--- src/rtl/mccu_replenish_if.sv ---
// mccu_replenish_if: event, quota, window and interrupt signals of the
// Maximum-Contention Control Unit with replenishment.
// The slave modport is the unit itself; the master modport is the side that
// programs it and watches its outputs.
// Optional feature macro: MCCU_OVERRUN_EN adds the per-core overrun_o bus.
interface mccu_replenish_if #(
    parameter int DATA_WIDTH    = 32,
    parameter int WEIGHTS_WIDTH = 7,
    parameter int N_CORES       = 4,
    parameter int CORE_EVENTS   = 4,
    parameter int PERIOD_WIDTH  = 16
) ();
    logic                                        enable_i;
    logic [N_CORES*CORE_EVENTS-1:0]              events_i;
    logic [N_CORES*CORE_EVENTS*WEIGHTS_WIDTH-1:0] events_weights_i;
    logic [N_CORES*DATA_WIDTH-1:0]               quota_i;
    logic [N_CORES-1:0]                          update_quota_i;
    logic                                        replenish_en_i;
    logic [PERIOD_WIDTH-1:0]                     period_i;
    logic [N_CORES-1:0]                          irq_clear_i;
    logic [N_CORES*DATA_WIDTH-1:0]               quota_o;
    logic [N_CORES-1:0]                          interruption_quota_o;
    logic                                        replenish_o;
`ifdef MCCU_OVERRUN_EN
    logic [N_CORES*DATA_WIDTH-1:0]               overrun_o;

    modport slave (
        input  enable_i, events_i, events_weights_i, quota_i, update_quota_i,
               replenish_en_i, period_i, irq_clear_i,
        output quota_o, interruption_quota_o, replenish_o, overrun_o
    );

    modport master (
        output enable_i, events_i, events_weights_i, quota_i, update_quota_i,
               replenish_en_i, period_i, irq_clear_i,
        input  quota_o, interruption_quota_o, replenish_o, overrun_o
    );
`else
    modport slave (
        input  enable_i, events_i, events_weights_i, quota_i, update_quota_i,
               replenish_en_i, period_i, irq_clear_i,
        output quota_o, interruption_quota_o, replenish_o
    );

    modport master (
        output enable_i, events_i, events_weights_i, quota_i, update_quota_i,
               replenish_en_i, period_i, irq_clear_i,
        input  quota_o, interruption_quota_o, replenish_o
    );
`endif
endinterface

--- src/rtl/mccu_replenish.sv ---
// mccu_replenish: per-core contention quota counters with saturating
// weighted decrement, a periodic replenishment window that reloads every
// quota, sticky per-core "quota exhausted" interrupts and a per-core
// IDLE/ACTIVE/EXHAUSTED state machine. All outputs come straight from flops.
// Optional feature macro: MCCU_OVERRUN_EN adds a saturating per-core overrun
// accumulator exported on overrun_o.
module mccu_replenish #(
    parameter int DATA_WIDTH    = 32,
    parameter int WEIGHTS_WIDTH = 7,
    parameter int N_CORES       = 4,
    parameter int CORE_EVENTS   = 4,
    parameter int PERIOD_WIDTH  = 16
) (
    input  logic              clk_i,
    input  logic              rstn_i,
    mccu_replenish_if.slave   bus
);

    // Worst case all events fire with maximum weight; this width holds it.
    localparam int SUM_W = WEIGHTS_WIDTH + $clog2(CORE_EVENTS + 1);
    // Common width used to compare/subtract sum against remaining quota.
    localparam int CMP_W = (SUM_W > DATA_WIDTH) ? SUM_W : DATA_WIDTH;

    typedef enum logic [1:0] {
        ST_IDLE      = 2'd0,
        ST_ACTIVE    = 2'd1,
        ST_EXHAUSTED = 2'd2
    } state_t;

    // ------------------------------------------------------------------
    // Replenishment window (shared by all cores)
    // ------------------------------------------------------------------
    logic [PERIOD_WIDTH-1:0] win_cnt_q, win_cnt_d;
    logic                    win_run;
    logic                    win_fire;
    logic                    replenish_q;

    assign win_run = bus.enable_i && bus.replenish_en_i && (bus.period_i != '0);

    // Window counter next state: reload on the last count, silent wrap if the
    // period was shortened underneath the running count.
    always_comb begin
        win_cnt_d = win_cnt_q;
        win_fire  = 1'b0;
        if (win_run) begin
            if (win_cnt_q == (bus.period_i - PERIOD_WIDTH'(1))) begin
                win_cnt_d = '0;
                win_fire  = 1'b1;
            end else if (win_cnt_q >= bus.period_i) begin
                win_cnt_d = '0;
            end else begin
                win_cnt_d = win_cnt_q + PERIOD_WIDTH'(1);
            end
        end
    end

    // Window counter and the registered reload pulse.
    always_ff @(posedge clk_i or negedge rstn_i) begin
        if (!rstn_i) begin
            win_cnt_q   <= '0;
            replenish_q <= 1'b0;
        end else begin
            win_cnt_q   <= win_cnt_d;
            replenish_q <= win_fire;
        end
    end

    assign bus.replenish_o = replenish_q;

    // ------------------------------------------------------------------
    // Per-core datapath, interrupt and state machine
    // ------------------------------------------------------------------
    for (genvar gi = 0; gi < N_CORES; gi++) begin : g_core
        logic [CORE_EVENTS-1:0]               ev;
        logic [CORE_EVENTS*WEIGHTS_WIDTH-1:0] wts;
        logic [SUM_W-1:0]                     partial [CORE_EVENTS+1];
        logic [SUM_W-1:0]                     sum;
        logic [CMP_W-1:0]                     sum_ext;
        logic [CMP_W-1:0]                     rem_ext;
        logic [DATA_WIDTH-1:0]                quota_in;
        logic [DATA_WIDTH-1:0]                rem_q, rem_d;
        logic [DATA_WIDTH-1:0]                reload_q, reload_d;
        logic                                 load;
        logic                                 consume;
        logic                                 irq_q, irq_d;
        state_t                               state_q, state_d;

        assign ev       = bus.events_i[gi*CORE_EVENTS +: CORE_EVENTS];
        assign wts      = bus.events_weights_i[gi*CORE_EVENTS*WEIGHTS_WIDTH +:
                                               CORE_EVENTS*WEIGHTS_WIDTH];
        assign quota_in = bus.quota_i[gi*DATA_WIDTH +: DATA_WIDTH];
        assign load     = bus.update_quota_i[gi];

        // Weighted event sum built as a prefix chain so every index is static.
        assign partial[0] = '0;
        for (genvar gj = 0; gj < CORE_EVENTS; gj++) begin : g_sum
            assign partial[gj+1] = partial[gj] +
                (ev[gj] ? SUM_W'(wts[gj*WEIGHTS_WIDTH +: WEIGHTS_WIDTH]) : SUM_W'(0));
        end
        assign sum = partial[CORE_EVENTS];

        assign sum_ext = CMP_W'(sum);
        assign rem_ext = CMP_W'(rem_q);

        // IDLE never decrements; the first enabled cycle only leaves IDLE.
        assign consume = bus.enable_i && (state_q != ST_IDLE);

        // Remaining quota: load beats window reload beats saturating decrement.
        always_comb begin
            rem_d    = rem_q;
            reload_d = reload_q;
            if (load) begin
                rem_d    = quota_in;
                reload_d = quota_in;
            end else if (win_fire) begin
                rem_d = reload_q;
            end else if (consume) begin
                if (sum_ext >= rem_ext) begin
                    rem_d = '0;
                end else begin
                    rem_d = DATA_WIDTH'(rem_ext - sum_ext);
                end
            end
        end

        // Core state machine: next state from enable and the next quota.
        always_comb begin
            state_d = state_q;
            if (!bus.enable_i) begin
                state_d = ST_IDLE;
            end else begin
                case (state_q)
                    ST_IDLE: begin
                        state_d = (rem_d != '0) ? ST_ACTIVE : ST_EXHAUSTED;
                    end
                    ST_ACTIVE: begin
                        if (rem_d == '0) begin
                            state_d = ST_EXHAUSTED;
                        end
                    end
                    ST_EXHAUSTED: begin
                        if ((load || win_fire) && (rem_d != '0)) begin
                            state_d = ST_ACTIVE;
                        end
                    end
                    default: state_d = ST_IDLE;
                endcase
            end
        end

        // Sticky interrupt: clear requests lose to a same-cycle set.
        always_comb begin
            irq_d = irq_q;
            if (bus.irq_clear_i[gi] || load) begin
                irq_d = 1'b0;
            end
            if (bus.enable_i && (rem_d == '0)) begin
                irq_d = 1'b1;
            end
        end

        // Per-core state registers.
        always_ff @(posedge clk_i or negedge rstn_i) begin
            if (!rstn_i) begin
                rem_q    <= '0;
                reload_q <= '0;
                irq_q    <= 1'b0;
                state_q  <= ST_IDLE;
            end else begin
                rem_q    <= rem_d;
                reload_q <= reload_d;
                irq_q    <= irq_d;
                state_q  <= state_d;
            end
        end

        assign bus.quota_o[gi*DATA_WIDTH +: DATA_WIDTH] = rem_q;
        assign bus.interruption_quota_o[gi]             = irq_q;

`ifdef MCCU_OVERRUN_EN
        localparam logic [CMP_W:0] OVR_MAX =
            {{(CMP_W+1-DATA_WIDTH){1'b0}}, {DATA_WIDTH{1'b1}}};

        logic [DATA_WIDTH-1:0] ovr_q, ovr_d;
        logic [CMP_W-1:0]      excess;
        logic [CMP_W:0]        ovr_sum;

        // Overrun accumulates demand beyond the quota; since an exhausted
        // core holds zero, its full sum counts as excess automatically.
        always_comb begin
            ovr_d   = ovr_q;
            excess  = '0;
            ovr_sum = '0;
            if (load || win_fire) begin
                ovr_d = '0;
            end else if (consume && (sum_ext > rem_ext)) begin
                excess  = sum_ext - rem_ext;
                ovr_sum = {1'b0, CMP_W'(ovr_q)} + {1'b0, excess};
                if (ovr_sum >= OVR_MAX) begin
                    ovr_d = '1;
                end else begin
                    ovr_d = DATA_WIDTH'(ovr_sum);
                end
            end
        end

        // Overrun accumulator register.
        always_ff @(posedge clk_i or negedge rstn_i) begin
            if (!rstn_i) begin
                ovr_q <= '0;
            end else begin
                ovr_q <= ovr_d;
            end
        end

        assign bus.overrun_o[gi*DATA_WIDTH +: DATA_WIDTH] = ovr_q;
`endif
    end

endmodule

--- src/flat_wrapper.sv ---
// flat-port wrapper written by rule: the top's interface ports become plain ports
module mccu_replenish_flat 
#(
    parameter int DATA_WIDTH    = 32,
    parameter int WEIGHTS_WIDTH = 7,
    parameter int N_CORES       = 4,
    parameter int CORE_EVENTS   = 4,
    parameter int PERIOD_WIDTH  = 16
)
  (clk_i, rstn_i, bus_enable_i, bus_events_i, bus_events_weights_i, bus_quota_i, bus_update_quota_i, bus_replenish_en_i, bus_period_i, bus_irq_clear_i, bus_quota_o, bus_interruption_quota_o, bus_replenish_o);
  mccu_replenish_if #(.DATA_WIDTH(DATA_WIDTH), .WEIGHTS_WIDTH(WEIGHTS_WIDTH), .N_CORES(N_CORES), .CORE_EVENTS(CORE_EVENTS), .PERIOD_WIDTH(PERIOD_WIDTH)) bus_i ();
  input  logic clk_i;
  input  logic rstn_i;
  input wire logic [$bits(bus_i.enable_i)-1:0] bus_enable_i;
  input wire logic [$bits(bus_i.events_i)-1:0] bus_events_i;
  input wire logic [$bits(bus_i.events_weights_i)-1:0] bus_events_weights_i;
  input wire logic [$bits(bus_i.quota_i)-1:0] bus_quota_i;
  input wire logic [$bits(bus_i.update_quota_i)-1:0] bus_update_quota_i;
  input wire logic [$bits(bus_i.replenish_en_i)-1:0] bus_replenish_en_i;
  input wire logic [$bits(bus_i.period_i)-1:0] bus_period_i;
  input wire logic [$bits(bus_i.irq_clear_i)-1:0] bus_irq_clear_i;
  output wire logic [$bits(bus_i.quota_o)-1:0] bus_quota_o;
  output wire logic [$bits(bus_i.interruption_quota_o)-1:0] bus_interruption_quota_o;
  output wire logic [$bits(bus_i.replenish_o)-1:0] bus_replenish_o;
  assign bus_i.enable_i = bus_enable_i;
  assign bus_i.events_i = bus_events_i;
  assign bus_i.events_weights_i = bus_events_weights_i;
  assign bus_i.quota_i = bus_quota_i;
  assign bus_i.update_quota_i = bus_update_quota_i;
  assign bus_i.replenish_en_i = bus_replenish_en_i;
  assign bus_i.period_i = bus_period_i;
  assign bus_i.irq_clear_i = bus_irq_clear_i;
  assign bus_quota_o = bus_i.quota_o;
  assign bus_interruption_quota_o = bus_i.interruption_quota_o;
  assign bus_replenish_o = bus_i.replenish_o;
  mccu_replenish #(.DATA_WIDTH(DATA_WIDTH), .WEIGHTS_WIDTH(WEIGHTS_WIDTH), .N_CORES(N_CORES), .CORE_EVENTS(CORE_EVENTS), .PERIOD_WIDTH(PERIOD_WIDTH)) u_core (.clk_i(clk_i), .rstn_i(rstn_i), .bus(bus_i));
endmodule
--- config.mk ---
export PLATFORM = asap7
export DESIGN_NAME = mccu_replenish_flat
export DESIGN_NICKNAME = d
export VERILOG_FILES = /design/src/rtl/mccu_replenish_if.sv /design/src/rtl/mccu_replenish.sv /design/src/flat_wrapper.sv
export SDC_FILE = /design/constraint.sdc
export NUM_CORES = 1
export LEC_CHECK = 0
export BUFFER_PORTS_ARGS = -buffer_cell BUFx2_ASAP7_75t_R
export CAP_MARGIN = 30
export CORE_MARGIN = 3
export CORE_UTILIZATION = 55
export CORNER = TC
export DETAILED_ROUTE_END_ITERATION = 7
export PLACE_DENSITY = 0.79
export SYNTH_ARGS = -nofsm -noshare
export SYNTH_HDL_FRONTEND = slang
export SYNTH_SLANG_ARGS = --single-unit
--- constraint.sdc ---
# times in ps, capacitances in fF
create_clock -name clk_i -period 1230 [get_ports clk_i]
set_input_delay 184.5 -clock clk_i [delete_from_list [all_inputs] [get_ports clk_i]]
set_output_delay 184.5 -clock clk_i [all_outputs]
set_load 5 [all_outputs]
--- asap7_excerpts/config.mk ---
# Some lines of asap7/config.mk
# The design's config.mk overrides what is set with ?=.
export DONT_USE_CELLS          = *x1p*_ASAP7* *xp*_ASAP7*
export DONT_USE_CELLS          += SDF* ICG*
export PLACE_DENSITY ?= 0.60
export MIN_ROUTING_LAYER       ?= M2
export MIN_CLK_ROUTING_LAYER   ?= M4
export MAX_ROUTING_LAYER       ?= M7
--- asap7_excerpts/tech.lef ---
# Some lines of asap7/lef/asap7_tech_1x_201209.lef
LAYER M2
  TYPE ROUTING ;
  DIRECTION HORIZONTAL ;
  WIDTH 0.018 ;
  PITCH 0.045 0.036 ;
END M2
LAYER M3
  TYPE ROUTING ;
  DIRECTION VERTICAL ;
  PITCH 0.036 ;
  WIDTH 0.018 ;
END M3
LAYER M4
  TYPE ROUTING ;
  DIRECTION HORIZONTAL ;
  PITCH 0.048 ;
  WIDTH 0.024 ;
END M4
LAYER M5
  TYPE ROUTING ;
  DIRECTION VERTICAL ;
  PITCH 0.048 ;
  WIDTH 0.024 ;
END M5
LAYER M6
  TYPE ROUTING ;
  DIRECTION HORIZONTAL ;
  PITCH 0.064 ;
  WIDTH 0.032 ;
END M6
LAYER M7
  TYPE ROUTING ;
  DIRECTION VERTICAL ;
  PITCH 0.064 ;
  WIDTH 0.032 ;
  TYPE ROUTING ;
  DIRECTION VERTICAL ;
END M7
# Some lines of asap7/lef/asap7sc7p5t_28_R_1x_220121a.lef
SITE asap7sc7p5t
  CLASS CORE ;
  SIZE 0.054 BY 0.270 ;
END asap7sc7p5t
--- asap7_excerpts/setRC.tcl ---
# Some lines of asap7/setRC.tcl
# kohm/um and fF/um, for estimates until the routed wires are extracted.
set_layer_rc -layer M2 -resistance 4.62311E-02 -capacitance 1.84542E-01
set_layer_rc -layer M3 -resistance 3.63251E-02 -capacitance 1.53955E-01
set_layer_rc -layer M4 -resistance 2.03083E-02 -capacitance 1.89434E-01
set_layer_rc -layer M5 -resistance 1.93005E-02 -capacitance 1.71593E-01
set_layer_rc -layer M6 -resistance 1.18619E-02 -capacitance 1.76146E-01
set_layer_rc -layer M7 -resistance 1.25311E-02 -capacitance 1.47030E-01
set_wire_rc -signal -resistance 3.23151E-02 -capacitance 1.73323E-01
set_wire_rc -clock -resistance 5.13971E-02 -capacitance 1.44549E-01
--- asap7_excerpts/cells.lib ---
/* Parts of the Liberty data used for synthesis and timing (excerpt, values as in the source). It
   holds, for a selection of cell families, the type with the most total area after synthesis (run
   1). It also covers part of the worst setup path after layout (run 1). Delay tables are given for
   some arcs of that path, cut to the rows and columns near its slews and loads. Where several
   tables fit an arc's edges, the slowest sets its delay; tables that set no delay on this path are
   left out. All files have the units and conditions of the first. Other cells, attributes and
   tables are omitted. */
/* asap7/lib/NLDM/asap7sc7p5t_AO_RVT_TT_nldm_211120.lib.gz */
library (asap7sc7p5t_AO_RVT_TT_nldm_211120) {
  delay_model : table_lookup;
  capacitive_load_unit (1,ff);
  leakage_power_unit : "1pW";
  time_unit : "1ps";
  voltage_unit : "1V";
  nom_temperature : 25;
  nom_voltage : 0.7;
  operating_conditions (PVT_0P7V_25C) {
    process : 1;
    temperature : 25;
    voltage : 0.7;
  }
  lu_table_template (delay_template_7x7_x1) {
    variable_1 : input_net_transition;
    variable_2 : total_output_net_capacitance;
  }
  cell (AO21x1_ASAP7_75t_R) {
    area : 0.08748;
    leakage_power () {
      value : 121.333;
    }
    pin (Y) {
      direction : output;
      function : "(A1 * A2) + (B)";
      max_capacitance : 46.08;
    }
    pin (A1) {
      direction : input;
      capacitance : 0.556025;
    }
    pin (A2) {
      direction : input;
      capacitance : 0.57002;
    }
    pin (B) {
      direction : input;
      capacitance : 0.570737;
    }
  }
  cell (AOI21x1_ASAP7_75t_R) {
    area : 0.11664;
    pin (Y) {
      direction : output;
      function : "(!A1 * !B) + (!A2 * !B)";
      max_capacitance : 23.04;
      timing () {
        related_pin : "A1";
        timing_sense : negative_unate;
        timing_type : combinational;
        cell_fall (delay_template_7x7_x1) {
          index_1 ("20, 40");
          index_2 ("2.88, 5.76, 11.52");
          values ( \
            "19.2206, 27.3657, 43.7184", \
            "25.0564, 34.2292, 50.5157" \
          );
        }
      }
    }
    pin (A1) {
      direction : input;
      capacitance : 1.11252;
    }
    pin (A2) {
      direction : input;
      capacitance : 0.963289;
    }
    pin (B) {
      direction : input;
      capacitance : 1.13437;
    }
  }
}
/* asap7/lib/NLDM/asap7sc7p5t_INVBUF_RVT_TT_nldm_220122.lib.gz */
library (asap7sc7p5t_INVBUF_RVT_TT_nldm_211120) {
  lu_table_template (delay_template_7x7_x1) {
    variable_1 : input_net_transition;
    variable_2 : total_output_net_capacitance;
  }
  cell (INVx1_ASAP7_75t_R) {
    area : 0.04374;
    leakage_power () {
      value : 51.1588;
    }
    pin (Y) {
      direction : output;
      function : "!A";
      max_capacitance : 46.08;
      timing () {
        related_pin : "A";
        timing_sense : negative_unate;
        timing_type : combinational;
        cell_fall (delay_template_7x7_x1) {
          index_1 ("5, 10, 20, 40");
          index_2 ("0.72, 1.44");
          values ( \
            "6.00518, 8.39622", \
            "7.71302, 10.1596", \
            "10.1061, 13.3743", \
            "13.269, 17.8226" \
          );
        }
      }
    }
    pin (A) {
      direction : input;
      capacitance : 0.619928;
    }
  }
}
/* asap7/lib/NLDM/asap7sc7p5t_OA_RVT_TT_nldm_211120.lib.gz */
library (asap7sc7p5t_OA_RVT_TT_nldm_211120) {
  lu_table_template (delay_template_7x7_x1) {
    variable_1 : input_net_transition;
    variable_2 : total_output_net_capacitance;
  }
  cell (OA21x2_ASAP7_75t_R) {
    area : 0.10206;
    pin (Y) {
      direction : output;
      function : "(A1 * B) + (A2 * B)";
      max_capacitance : 92.16;
      timing () {
        related_pin : "A1";
        timing_sense : positive_unate;
        timing_type : combinational;
        cell_fall (delay_template_7x7_x1) {
          index_1 ("20, 40, 80");
          index_2 ("11.52, 23.04, 46.08");
          values ( \
            "46.9376, 66.0017, 103.549", \
            "51.5884, 70.4543, 108.009", \
            "59.0562, 78.017, 115.582" \
          );
        }
      }
    }
    pin (A1) {
      direction : input;
      capacitance : 0.554684;
    }
    pin (A2) {
      direction : input;
      capacitance : 0.584891;
    }
    pin (B) {
      direction : input;
      capacitance : 0.572654;
    }
  }
}
/* asap7/lib/NLDM/asap7sc7p5t_SEQ_RVT_TT_nldm_220123.lib */
library (asap7sc7p5t_SEQ_RVT_TT_nldm_220123) {
  cell (DFFASRHQNx1_ASAP7_75t_R) {
    area : 0.37908;
    leakage_power () {
      value : 288.555;
    }
    pin (QN) {
      direction : output;
      function : "IQN";
      max_capacitance : 46.08;
    }
    pin (CLK) {
      direction : input;
      capacitance : 0.462899;
    }
    pin (D) {
      direction : input;
      capacitance : 0.561679;
    }
    pin (RESETN) {
      direction : input;
      capacitance : 0.73979;
    }
    pin (SETN) {
      direction : input;
      capacitance : 1.07945;
    }
    ff (IQN,IQNN) {
      clear : "!SETN";
      clocked_on : "CLK";
      next_state : "!D";
      preset : "!RESETN";
    }
  }
}
/* asap7/lib/NLDM/asap7sc7p5t_SIMPLE_RVT_TT_nldm_211120.lib.gz */
library (asap7sc7p5t_SIMPLE_RVT_TT_nldm_211120) {
  lu_table_template (delay_template_7x7_x1) {
    variable_1 : input_net_transition;
    variable_2 : total_output_net_capacitance;
  }
  cell (AND2x2_ASAP7_75t_R) {
    area : 0.08748;
    leakage_power () {
      value : 149.786;
    }
    pin (Y) {
      direction : output;
      function : "(A * B)";
      max_capacitance : 92.16;
    }
    pin (A) {
      direction : input;
      capacitance : 0.483326;
    }
    pin (B) {
      direction : input;
      capacitance : 0.526322;
    }
  }
  cell (AND5x1_ASAP7_75t_R) {
    area : 0.11664;
    pin (Y) {
      direction : output;
      function : "(A * B * C * D * E)";
      max_capacitance : 368.64;
      timing () {
        related_pin : "C";
        timing_sense : positive_unate;
        timing_type : combinational;
        cell_rise (delay_template_7x7_x1) {
          index_1 ("10, 20, 40");
          index_2 ("5.76, 11.52");
          values ( \
            "60.15, 83.6899", \
            "62.0912, 85.6268", \
            "65.6967, 89.2544" \
          );
        }
      }
    }
    pin (A) {
      direction : input;
      capacitance : 0.515454;
    }
    pin (B) {
      direction : input;
      capacitance : 0.467662;
    }
    pin (C) {
      direction : input;
      capacitance : 0.466734;
    }
    pin (D) {
      direction : input;
      capacitance : 0.468173;
    }
    pin (E) {
      direction : input;
      capacitance : 0.505024;
    }
  }
  cell (MAJx2_ASAP7_75t_R) {
    area : 0.13122;
    pin (Y) {
      direction : output;
      function : "(A * B) + (A * C) + (B * C)";
      max_capacitance : 92.16;
      timing () {
        related_pin : "B";
        timing_sense : positive_unate;
        timing_type : combinational;
        when : "(!A * C)";
        cell_rise (delay_template_7x7_x1) {
          index_1 ("80, 160, 320");
          index_2 ("1.44, 2.88");
          values ( \
            "42.9026, 46.7365", \
            "54.1386, 58.1311", \
            "68.3866, 73.0366" \
          );
        }
      }
    }
    pin (A) {
      direction : input;
      capacitance : 0.597618;
    }
    pin (B) {
      direction : input;
      capacitance : 1.12771;
    }
    pin (C) {
      direction : input;
      capacitance : 0.95901;
    }
  }
  cell (NOR2x1_ASAP7_75t_R) {
    area : 0.08748;
    pin (Y) {
      direction : output;
      function : "(!A * !B)";
      max_capacitance : 46.08;
      timing () {
        related_pin : "A";
        timing_sense : negative_unate;
        timing_type : combinational;
        cell_rise (delay_template_7x7_x1) {
          index_1 ("10, 20, 40, 80");
          index_2 ("0.72, 1.44, 2.88");
          values ( \
            "11.0345, 13.9278, 19.6124", \
            "13.4771, 16.6966, 22.4117", \
            "16.7342, 20.6124, 27.3509", \
            "20.8504, 25.9927, 34.468" \
          );
        }
      }
    }
    pin (A) {
      direction : input;
      capacitance : 1.00136;
    }
    pin (B) {
      direction : input;
      capacitance : 1.01718;
    }
  }
  cell (OR5x1_ASAP7_75t_R) {
    area : 0.11664;
    pin (Y) {
      direction : output;
      function : "(A) + (B) + (C) + (D) + (E)";
      max_capacitance : 46.08;
      timing () {
        related_pin : "E";
        timing_sense : positive_unate;
        timing_type : combinational;
        cell_rise (delay_template_7x7_x1) {
          index_1 ("10, 20, 40");
          index_2 ("0.72, 1.44, 2.88");
          values ( \
            "20.8341, 24.237, 30.4012", \
            "24.3858, 27.7467, 33.8572", \
            "30.6229, 33.9887, 40.048" \
          );
        }
      }
    }
    pin (A) {
      direction : input;
      capacitance : 0.516661;
    }
    pin (B) {
      direction : input;
      capacitance : 0.469667;
    }
    pin (C) {
      direction : input;
      capacitance : 0.468006;
    }
    pin (D) {
      direction : input;
      capacitance : 0.468636;
    }
    pin (E) {
      direction : input;
      capacitance : 0.505944;
    }
  }
  cell (XNOR2x2_ASAP7_75t_R) {
    area : 0.16038;
    leakage_power () {
      value : 236.537;
    }
    pin (Y) {
      direction : output;
      function : "(A * B) + (!A * !B)";
      max_capacitance : 92.16;
    }
    pin (A) {
      direction : input;
      capacitance : 0.972655;
    }
    pin (B) {
      direction : input;
      capacitance : 0.940348;
    }
  }
}
# Cells and area after synthesis (run 1), for the excerpt's cell types
[synth_cell_usage]
columns = ["lib_cell", "count", "area_um2"]
rows = [
  ["DFFASRHQNx1", 285, 108.038],
  ["XNOR2x2", 169, 27.104],
  ["AND2x2", 231, 20.208],
  ["AO21x1", 195, 17.059],
  ["INVx1", 319, 13.953],
  ["NOR2x1", 128, 11.197],
  ["OA21x2", 80, 8.165],
  ["MAJx2", 39, 5.118],
  ["AND5x1", 43, 5.016],
  ["AOI21x1", 39, 4.549],
  ["OR5x1", 4, 0.467],
  ["types not in the excerpt (47)", 998, 117.150],
  ["all cells", 2530, 338.023],
]

# Cell delays on the worst setup path of the routed design (run 1)
# With extracted wires. A load is pins plus wire; the timer also models wire resistance, so a delay can differ from the table's value at that load.
[layout_path_start]
kind = "in2reg"
input_arrival_ps = 184.5
[layout_arcs]
columns = ["lib_cell", "arc", "edge_in_out", "input_wire_delay_ps", "input_transition_ps", "load_cap_fF", "cell_delay_ps", "out_arrival_ps"]
rows = [
  ["BUFx2", "A -> Y", "fall -> fall", 0.1, 0.2, 4.28, 22.2, 206.8],
  ["AND2x2", "A -> Y", "fall -> fall", 0.3, 19.7, 2.02, 26.5, 233.6],
  ["FAx1", "B -> SN", "fall -> fall", 0.1, 12.1, 0.98, 44.0, 277.8],
  ["INVx1", "A -> Y", "fall -> rise", 0.1, 33.9, 1.57, 19.7, 297.6],
  ["FAx1", "CI -> SN", "rise -> fall", 0.1, 22.8, 5.63, 132.8, 430.5],
  ["OR2x2", "B -> Y", "fall -> fall", 0.5, 165.8, 1.60, 54.0, 485.0],
  ["OR2x2", "B -> Y", "fall -> fall", 0.1, 16.7, 3.06, 30.0, 515.1],
  ["FAx1", "A -> SN", "fall -> rise", 0.2, 17.3, 4.43, 103.3, 618.6],
  ["MAJx2", "B -> Y", "rise -> rise", 0.5, 138.8, 0.66, 49.0, 668.1],
  ["INVx1", "A -> Y", "rise -> fall", 0.0, 12.6, 1.04, 9.5, 677.7],
  ["MAJx2", "C -> Y", "fall -> fall", 0.1, 10.4, 3.09, 32.7, 710.4],
  ["AO21x1", "B -> Y", "fall -> fall", 0.3, 18.5, 1.09, 25.7, 736.5],
  ["AOI22x1", "B1 -> Y", "fall -> rise", 0.1, 12.6, 2.46, 21.4, 758.0],
  ["OR5x1", "E -> Y", "rise -> rise", 0.2, 38.4, 2.54, 38.0, 796.2],
  ["AOI21x1", "A1 -> Y", "rise -> fall", 0.1, 27.5, 3.60, 23.5, 819.8],
  ["OA21x2", "A1 -> Y", "fall -> fall", 0.1, 30.6, 24.15, 66.9, 886.9],
  ["AO32x1", "A1 -> Y", "fall -> fall", 2.4, 95.4, 1.82, 49.5, 938.8],
  ["NOR2x1", "A -> Y", "fall -> rise", 0.1, 20.7, 0.73, 13.6, 952.6],
  ["AND5x1", "C -> Y", "rise -> rise", 0.1, 12.4, 0.77, 40.2, 992.8],
  ["AND5x1", "B -> Y", "rise -> rise", 0.1, 17.0, 0.97, 40.3, 1033.2],
  ["AND4x1", "D -> Y", "rise -> rise", 0.2, 18.6, 3.11, 43.6, 1077.0],
  ["AO32x1", "B1 -> Y", "rise -> rise", 0.7, 36.1, 0.89, 32.9, 1110.6],
]
[layout_path_end]
arrival_time_ps = 1110.7
required_time_ps = 1296.1
setup_slack_ps = 185.4

==> results of run 1 <==
[where the power goes]
part           internal (W)  switching (W)  total [W]
registers          0.000261      0.0000488   0.000310
clock network      0.000114       0.000105   0.000219
logic              0.000324       0.000345   0.000669
[routing by layer]
layer | vias to the layer above | global-route usage, % | share of wire, %
M1 | 9412 | - | -
M2 | 14500 | 23.3 | 33
M3 | 1990 | 21.7 | 47
M4 | 307 | 5.51 | 16
M5 | 0 | 2.80 | 4.4
M6 | 0 | 0 | 0
M7 | - | 0 | 0
[kinds of logic (layout without fill, tap and decap cells)]
| group | Yosys count | in the layout | synth area share [%] |
|---|---|---|---|
| buffers and inverters | 456 | 780 | 7.34 |
| flip-flops | 285 | 285 | 32.0 |
| AO/OA/AOI/OAI | 618 | 618 | 21.7 |
| XOR/XNOR | 212 | 212 | 10.1 |
| AND/OR/NAND/NOR | 859 | 859 | 23.8 |
| other | 1 | 285 | 0.0129 |
| adder cells (fa/ha/maj) | 99 | 99 | 5.14 |
[path summary, 6_finish.rpt]
| check | start | endpoint | slack [ps] | depth (start not counted) |
|---|---|---|---|---|
| min in group asynchronous | rstn_i | u_core.g_core[1].reload_q[22]$_DFFE_PN0P_ | 96 | 1 |
| min reg2reg | u_core.g_core[3].reload_q[6]$_DFFE_PN0P_ | u_core.g_core[3].reload_q[6]$_DFFE_PN0P_ | 55 | 1 |
| max | bus_events_i[6] | u_core.g_core[1].irq_q$_DFFE_PN0P_ | 185 | 22 |
| max reg2reg | u_core.win_cnt_q[1]$_DFFE_PN0P_ | u_core.g_core[3].irq_q$_DFFE_PN0P_ | 525 | 14 |
| min | u_core.g_core[3].reload_q[6]$_DFFE_PN0P_ | u_core.g_core[3].reload_q[6]$_DFFE_PN0P_ | 55 | 1 |
| max in group asynchronous | rstn_i | u_core.g_core[0].rem_ext[9]$_DFF_PN0_ | 857 | 3 |
[worst reg2reg max path, stage by stage, from the launching register on]
cell	delay (ps)
DFFASRHQNx1	78
XOR2x2	46
AND3x1	25
AO21x1	19
AND4x1	30
AND3x1	42
NAND3x1	26
BUFx3	60
NAND2x2	73
NOR2x2	75
AOI22x1	38
AND5x1	45
AND5x1	44
AND5x1	50
AO32x2	35
[per-stage QoR]
stage	cells	cell area [µm²]	hold slack, ps
global route	3318	385	56.3
floorplan	2814	350	52.9
global placement	3284	376	54.4
detailed placement	3285	376	54.7
finish	3318	385	54.6
CTS	3316	384	54.1
[registers in the layout, indices dropped and copies added, names as in the netlist]
register,flops
u_core.g_core.reload_q,128
u_core.g_core.rem_ext,128
u_core.win_cnt_q,16
u_core.g_core.state_q,8
u_core.g_core.irq_q,4
u_core.bus.replenish_o,1
[synth_stat cells (all sizes together), types with 20 or more instances]
cell       number
AO221          24
NOR2          129
AND4           81
AO21          196
DFFASRHQN     285
OAI21          76
AOI22          24
OR4            20
AND3          116
OA21           80
AND5           46
OR3            46
FA             60
BUF           136
AOI21          39
XNOR2         171
OR2            57
AO22           43
INV           320
XOR2           41
MAJ            39
OA211          38
AND2          232
NAND2         108
[final cells by class]
type,instances,area share [%]
clock buffer,25,1.70
clock inverter,6,0.292
inverter,320,3.65
multi-input combinational,1788,53.3
sequential,285,28.1
tap,180,1.36
tie,285,3.24
timing repair buffer,429,8.31
==> flow_summary_export.csv, run 1 <==
group,metric,value,unit
outcome,outcome,"finished, violations left",
outcome,violations,"slew limit",
floorplanning,die_w,30.8,µm
routing,route.m3.wl,4260,µm
routing,vias,26200,
final_layout,seq_area,108,µm²
routing,dr.first_iter.drc_count,681,
sta,timing.final.ws_setup,185,ps
routing,vias_per_cell,7.91,
final_layout,fill_cells,3075,
yosys,yosys.cell_types.count,58,
clock_tree,cts_tree,"done",
sta,worstMarginPinSlew,328,ps
routing,wl_m4,1420,µm
floorplanning,ios,417,
yosys,syn_area,338,µm²
global_route,grt_pass1_vias,23800,
clock_tree,ctsRootBufferMaster,"BUFx8",
yosys,synthTopCellsByArea,"DFFASRHQNx1 (32%), XNOR2x2 (8.0%), AND2x2 (6.0%)",
floorplanning,die-area,948,µm²
critical_path,crit_path_max_incr_delay,133,ps
hold_path,worstHoldPathType,"reg -> reg",
global_route,grtUsageTotal,10.9,%
clock_tree,cts_buffer_depth,3,
routing,ant_nets,0,
clock_tree,cts.hold.buffers_added,0,
sta,timing.setup.tns,0,ps
placement,dp_slack,107,ps
routing,drc,0,
yosys,synth_seq_area_share,32.0,%
power,vdd_drop_max,1290,µV
sta,finClkSkew,9.42,ps
clock_tree,clk_latency,90,ps
yosys,yosys.area.top_type,"DFFASRHQNx1",
clock_tree,cts_resized,0,
critical_path,start_kind,"primary input",
yosys,syn_avg_cell_area,0.134,µm²
clock_tree,path_clk_slew,15,ps
floorplanning,initial_core_util,56.2,%
placement,dp_hpwl,7370,µm
routing,routedWlPerCell,2.72,µm
floorplanning,core-area,601,µm²
global_route,grt_pass1_wl,13500,µm
power,p_leak,256,nW
critical_path,crit_top_cell,"FAx1",
global_route,grt_max_degree,126,
critical_path,path_delay_family,"adder cells",
final_layout,multi_input_area,205,µm²
sta,relSlewSlack,-2.51,%
routing,routed_wl,9010,µm
critical_path,cpMaxStageDelayCell,"FAx1",
clock_tree,htree_levels,1,
global_route,overflow,0,
yosys,ys_seq_elements,285,
final_layout,area_growth,13.8,%
power,cellPowerDensity,3120,nW/µm²
critical_path,crit_chain,"BUFx2 > AND2x2 > FAx1 > INVx1 > FAx1 > OR2x2 > OR2x2 > FAx1 > MAJx2 > INVx1 > MAJx2 > AO21x1 > AOI22x1 > OR5x1 > AOI21x1 > OA21x2 > AO32x1 > NOR2x1 > AND5x1 > AND5x1 > AND4x1 > AO32x1",
critical_path,path_max_fanout,30,
final_layout,final_util,64.0,%
critical_path,worstPathArrival,1111,ps
placement,io_buffers,416,
placement,routabilityCongestion,0.609,
sta,finalMaxSlewViolations,30,
sta,clock.fmax,0.957,GHz
sta,rsz0062_at_grt,"no",
final_layout,num_antenna_cells,0,
power,p_total,0.00120,W
yosys,synth-main-ff-cell,"DFFASRHQNx1",
yosys,yosys_warnings,1,
critical_path,path_buf_inv,3,
floorplanning,rows,90,
critical_path,cp.required,1296,ps
flow_run,maxCapViolCount,0,
clock_tree,post-cts-setup-buffers,0,
sta,fin_crit,1045,ps
critical_path,crit_type,"in -> reg",
clock_tree,cts_buffers,18,
sta,timing.final.crit_share,84.9,%
final_layout,finalNetCount,3471,
sta,hold_viol_final,0,
yosys,synth_top_area_share,32.0,%
floorplanning,die_y,30.8,µm
routing,drt-pass1-iter-count,4,
yosys,synthCells,2530,
routing,wl_m2,2930,µm
final_layout,layout-drive-gt1-share,37.4,%
final_layout,final_common_cell,"BUFx2",
clock_tree,cts.sinks,285,
yosys,async_reset_ff_share,100,%
critical_path,end_kind,"flip-flop",
final_layout,most-common-layout-cells,"BUFx2 (417), INVx1 (319), DFFASRHQNx1 (285), TIEHIx1 (285), AND2x2 (231)",
sta,final-setup-viol-count,0,
(Power assumes the default switching activity.)
==> run 2: changes to the inputs <==
==> constraint.sdc (replaced) <==
# times in ps, capacitances in fF
create_clock -name clk_i -period 1055 [get_ports clk_i]
set_input_delay 158.25 -clock clk_i [delete_from_list [all_inputs] [get_ports clk_i]]
set_output_delay 158.25 -clock clk_i [all_outputs]
set_load 5 [all_outputs]
==> run 2 against run 1 <==
  * The run now ends clean
  * Largest cell class unchanged
  * Total power up 17%
  * Non-clock buffer count up 9
  * Sequential share of layout area shrank 0.061 points
  * Design area increased by 0.22%
  * Register-to-register slack got worse by 180 ps
  * Routed wire length up 0.17%
  * First-iteration DRC count decreased by 8.8%
  * Hold slack better by 0.36 ps
==> flow_summary_export.csv, run 2 (synthesized netlist as in run 1, its figures left out) <==
group,metric,value,unit
clock_tree,cts_buffers,18,
routing,drc,0,
critical_path,path_buf_inv,3,
routing,dr.first_iter.drc_count,621,
clock_tree,ctsRootBufferMaster,"BUFx8",
critical_path,crit_path_max_incr_delay,128,ps
global_route,grt_max_degree,123,
global_route,grtUsageTotal,10.9,%
placement,routabilityCongestion,0.616,
sta,worstMarginPinSlew,236,ps
sta,rsz0062_at_grt,"no",
routing,ant_nets,0,
critical_path,crit_type,"in -> reg",
final_layout,final_util,64.1,%
sta,finClkSkew,10.0,ps
clock_tree,post-cts-setup-buffers,0,
clock_tree,htree_levels,1,
clock_tree,cts_resized,0,
final_layout,num_antenna_cells,0,
critical_path,r2r_setup_slack,340,ps
clock_tree,clk_latency,90,ps
final_layout,most-common-layout-cells,"BUFx2 (418), INVx1 (319), DFFASRHQNx1 (285), TIEHIx1 (285), AND2x2 (231)",
clock_tree,cts.hold.buffers_added,0,
routing,routedWlPerCell,2.71,µm
final_layout,finalNetCount,3480,
sta,finalMaxSlewViolations,0,
final_layout,layout-drive-gt1-share,37.6,%
routing,vias,26300,
clock_tree,cts.sinks,285,
power,cellPowerDensity,3620,nW/µm²
routing,routed_wl,9030,µm
flow_run,maxCapViolCount,0,
placement,io_buffers,416,
global_route,grt_pass1_wl,13500,µm
sta,relSlewSlack,26.2,%
floorplanning,core-area,601,µm²
critical_path,cpMaxStageDelayCell,"FAx1",
sta,final-setup-viol-count,0,
clock_tree,cts_tree,"done",
floorplanning,die_y,30.8,µm
floorplanning,die_w,30.8,µm
power,vdd_drop_max,2010,µV
sta,timing.final.crit_share,90.6,%
clock_tree,path_clk_slew,16,ps
critical_path,path_max_fanout,13,
placement,dp_hpwl,7430,µm
critical_path,end_kind,"flip-flop",
floorplanning,rows,90,
global_route,overflow,0,
sta,fin_hold_ws,54.9,ps
outcome,outcome,"completed",
critical_path,worstPathArrival,1032,ps
sta,timing.setup.tns,0,ps
sta,hold_viol_final,0,
floorplanning,die-area,948,µm²
global_route,grt_pass1_vias,23900,
critical_path,cp.required,1132,ps
sta,fin_crit,955,ps
final_layout,final_common_cell,"BUFx2",
clock_tree,cts_buffer_depth,3,
power,p_leak,257,nW
critical_path,path_delay_family,"adder cells",
critical_path,start_kind,"primary input",
power,p_total,0.00140,W
routing,drt-pass1-iter-count,4,
critical_path,crit_top_cell,"FAx1",
final_layout,area_growth,14.0,%
sta,clock.fmax,1.05,GHz
floorplanning,initial_core_util,56.2,%
critical_path,crit_chain,"BUFx2 > AND2x2 > FAx1 > INVx1 > FAx1 > FAx1 > MAJx2 > AND2x2 > OAI21x1 > AO31x2 > AOI22x1 > OR4x1 > AO21x1 > AOI21x1 > BUFx3 > AO22x2 > AOI221x1 > AND3x1 > AND4x1 > AND5x2 > OA21x2",
hold_path,worstHoldPathType,"reg -> reg",
floorplanning,ios,417,
routing,vias_per_cell,7.89,
==> run 2: cell count changes in the layout (fill, tap and decap cells not counted), sizes merged <==
cell,change
CKINVDC,-1
INV,+1
BUF,+10
==> run 2: final cells by class <==
cell class,count,area [µm²]
Tap cell,180,5.25
Sequential cell,285,108
Timing Repair Buffer,438,33.1
Tie cell,285,12.5
Inverter,320,14.0
Clock buffer,26,6.66
Clock inverter,6,0.744
Multi-Input combinational cell,1788,205
Fill cell,3075,216
==> run 2: worst paths after layout <==
path	start	end	cells past startpoint
worst max register to register	u_core.win_cnt_q[1]$_DFFE_PN0P_	u_core.g_core[2].state_q[1]$_DFFE_PN0P_	16
worst min-delay path	u_core.g_core[1].reload_q[7]$_DFFE_PN0P_	u_core.g_core[1].reload_q[7]$_DFFE_PN0P_	1
worst min register to register	u_core.g_core[1].reload_q[7]$_DFFE_PN0P_	u_core.g_core[1].reload_q[7]$_DFFE_PN0P_	1
max in group asynchronous	rstn_i	u_core.g_core[0].reload_q[21]$_DFFE_PN0P_	3
min in group asynchronous	rstn_i	u_core.g_core[1].reload_q[22]$_DFFE_PN0P_	1
worst max-delay path	bus_events_i[9]	u_core.g_core[2].state_q[1]$_DFFE_PN0P_	21
==> run 2: power by group <==
group	total, W	internal, W	switching [W]
Sequential	0.000361	0.000304	0.0000569
Combinational	0.000783	0.000380	0.000402
Clock	0.000253	0.000134	0.000118
Total	0.00140	0.000819	0.000578
==> run 2: per-stage QoR <==
step                      instances  cell area (µm²)  setup slack, ps
after floorplan                2814              350             76.1
after global placement         3294              377             31.4
after detailed placement       3294              377             15.9
after CTS                      3326              385              108
after global routing           3328              385             72.4
final                          3328              385             99.5
==> run 2: layer usage <==
| metal | global-route usage [%] | wire [µm] |
|---|---|---|
| M5 | 2.86 | 408 |
| M6 | 0 | 1 |
| M2 | 23.6 | 2910 |
| M7 | 0 | 0 |
| M4 | 5.09 | 1460 |
| M3 | 21.6 | 4240 |
==> run 3: changes to the inputs <==
==> constraint.sdc (replaced) <==
# times in ps, capacitances in fF
create_clock -name clk_i -period 1055 [get_ports clk_i]
set_input_delay 52.75 -clock clk_i [delete_from_list [all_inputs] [get_ports clk_i]]
set_output_delay 52.75 -clock clk_i [all_outputs]
set_load 5 [all_outputs]
==> run 3 against run 2 <==
  * Register-to-register slack got worse by 83 ps
  * Sequential share of layout area decreased by 0.62 points
  * Count of clock-buffer cells in the layout increased by 1
  * Critical path depth increased by 1
  * First-iteration DRC count decreased by 0.64%
  * Non-clock buffer count increased by 122
  * Design area increased by 2.3%
  * Total power increased by 0.59%
  * Worst setup slack improved by 49 ps
  * Flip-flop and latch count unchanged
  * Global-route usage increased by 0.084 points
  * Largest power group unchanged
==> flow_summary_export.csv, run 3 (synthesized netlist as in run 1, its figures left out) <==
group,metric,value,unit
clock_tree,ctsRootBufferMaster,"BUFx8",
clock_tree,clk_latency,89,ps
routing,vias_per_cell,7.77,
routing,dr.first_iter.drc_count,617,
floorplanning,ios,417,
routing,routed_wl,9080,µm
critical_path,worstPathArrival,970,ps
floorplanning,die-area,948,µm²
clock_tree,cts_buffers,19,
global_route,grtUsageTotal,11.0,%
power,pwr-share-seq,25.8,%
power,swShare,41.2,%
global_route,use_m2,24.0,%
power,p_leak,265,nW
hold_path,worstHoldPathType,"in -> reg",
sta,hold_viol_final,0,
power,switchingPower,0.000579,W
critical_path,start_kind,"primary input",
placement,io_buffers,416,
sta,final-setup-viol-count,0,
final_layout,final_common_cell,"BUFx2",
critical_path,crit_top_cell,"FAx1",
clock_tree,path_clk_slew,17,ps
placement,placed_area,377,µm²
critical_path,ff2ff_path_depth,16,
clock_tree,post-cts-setup-buffers,0,
critical_path,end_kind,"flip-flop",
outcome,outcome,"completed",
power,cellPowerDensity,3560,nW/µm²
power,comb_power_share,56.2,%
critical_path,timing.rr.start,"u_core.win_cnt_q[1]$_DFFE_PN0P_",
global_route,grt_use_m4,4.45,%
hold_path,hold_depth,4,
critical_path,cp.required,1119,ps
sta,fin_crit,906,ps
sta,finClkSkew,8.97,ps
sta,relSlewSlack,24.5,%
power,power_frac_clock,18.1,%
hold_path,min_from,"bus_quota_i[28]",
power,vdd_drop_max,1560,µV
critical_path,r2r-end,"u_core.g_core[2].state_q[1]$_DFFE_PN0P_",
routing,ant_nets,0,
final_layout,finalNetCount,3603,
sta,timing.setup.tns,0,ps
routing,drc,0,
clock_tree,cts_buffer_depth,3,
global_route,grt_pass1_wl,13700,µm
critical_path,crit_path_max_incr_delay,127,ps
global_route,grt_util_m3,22.0,%
clock_tree,htree_levels,1,
floorplanning,initial_core_util,56.2,%
final_layout,area_growth,16.6,%
critical_path,path_max_fanout,30,
final_layout,design_area,394,µm²
clock_tree,cts.hold.buffers_added,122,
critical_path,r2r_setup_slack,257,ps
sta,timing.final.crit_share,85.9,%
global_route,grt_pass1_vias,24600,
routing,routedWlPerCell,2.63,µm
flow_run,maxCapViolCount,0,
hold_path,min_to,"u_core.g_core[0].reload_q[28]$_DFFE_PN0P_",
floorplanning,die_y,30.8,µm
routing,vias,26800,
sta,finalMaxSlewViolations,0,
critical_path,cpMaxStageDelayCell,"FAx1",
global_route,overflow,0,
sta,rsz0062_at_grt,"no",
global_route,grt-busiest-layer,"M2",
sta,fin_hold_ws,3.16,ps
final_layout,num_antenna_cells,0,
placement,dp_hpwl,7340,µm
floorplanning,core-area,601,µm²
sta,clock.fmax,1.10,GHz
final_layout,most-common-layout-cells,"BUFx2 (547), INVx1 (319), DFFASRHQNx1 (285), TIEHIx1 (285), AND2x2 (231)",
final_layout,fill_cells,2944,
clock_tree,cts_tree,"done",
routing,drt-pass1-iter-count,4,
critical_path,crit_type,"in -> reg",
power,internal_power,0.000825,W
placement,routabilityCongestion,0.614,
final_layout,layout-drive-gt1-share,39.9,%
floorplanning,die_w,30.8,µm
floorplanning,rows,90,
global_route,grt_max_degree,163,
critical_path,crit_chain,"BUFx2 > AND2x2 > FAx1 > INVx1 > FAx1 > OR2x2 > OR2x2 > FAx1 > MAJx2 > INVx1 > MAJx2 > AO21x1 > AOI22x1 > OR5x1 > AOI21x1 > OA21x2 > AO32x1 > NOR2x1 > AND5x1 > AND5x1 > AND4x1 > AO32x1",
sta,worstMarginPinSlew,242,ps
clock_tree,cts_resized,0,
clock_tree,cts.sinks,285,
-- run 3: cell count changes in the layout (fill, tap and decap cells not counted) --
cell,delta
BUFx10,-2
BUFx2,+129
BUFx3,-6
BUFx16f,-1
BUFx8,+2
INVx4,+1
INVx3,-4
INVx5,-1
CKINVDCx5p33,+2
INVx6,+1
BUFx6f,+1
CKINVDCx6p67,-1
-- run 3: layer usage --
metal	share of wire [%]	wire [µm]
M2	33	2990
M3	47	4310
M4	15	1350
M5	4.8	432
M6	0.044	4
M7	0	0
-- run 3: worst max-delay path, delay by kind of cell --
family / cells / cell delay (ps)
AND/OR/NAND/NOR: 8 / 290
buffers and inverters: 3 / 51
AO/OA/AOI/OAI: 6 / 217
adder cells (fa/ha/maj): 5 / 350
-- run 3: per-stage QoR --
stage / util (%) / cells / setup slack [ps] / power, W
5_1_grt: 65.6 / 3449 / 134 / 0.00145
4_1_cts: 65.4 / 3441 / 162 / 0.00140
3_3_place_gp: 62.7 / 3288 / 89.7 / 0.00113
2_1_floorplan: - / 2814 / 182 / 0.00103
3_5_place_dp: 62.7 / 3288 / 73.1 / 0.00114
6_report: 65.6 / 3449 / 149 / 0.00140
-- run 3: final cells by class --
type,count,area [µm²],area share (%)
timing repair buffer,560,41.6,10.5
sequential,285,108,27.4
clock inverter,4,0.846,0.215
tie,285,12.5,3.16
tap,180,5.25,1.33
multi-input combinational,1788,205,52.0
clock buffer,27,6.81,1.73
inverter,320,14.0,3.56
-- run 3: worst max path at each step --
stage                               start                                 end  slack, ps  cells after the start
after floorplan           bus_events_i[7]  u_core.g_core[1].irq_q$_DFFE_PN0P_        182                     23
after global placement    bus_events_i[7]  u_core.g_core[1].irq_q$_DFFE_PN0P_         90                     22
after detailed placement  bus_events_i[6]  u_core.g_core[1].irq_q$_DFFE_PN0P_         73                     22
after CTS                 bus_events_i[6]  u_core.g_core[1].irq_q$_DFFE_PN0P_        162                     22
after global routing      bus_events_i[6]  u_core.g_core[1].irq_q$_DFFE_PN0P_        134                     22
final                     bus_events_i[6]  u_core.g_core[1].irq_q$_DFFE_PN0P_        149                     22
-- run 3: power groups by stage --
stage	registers [W]	logic (W)	clock network, W
final	0.000362	0.000789	0.000254
after CTS	0.000361	0.000784	0.000256
after global placement	0.000365	0.000766	0
after detailed placement	0.000366	0.000773	0
after global routing	0.000365	0.000819	0.000265
after floorplan	0.000347	0.000682	0
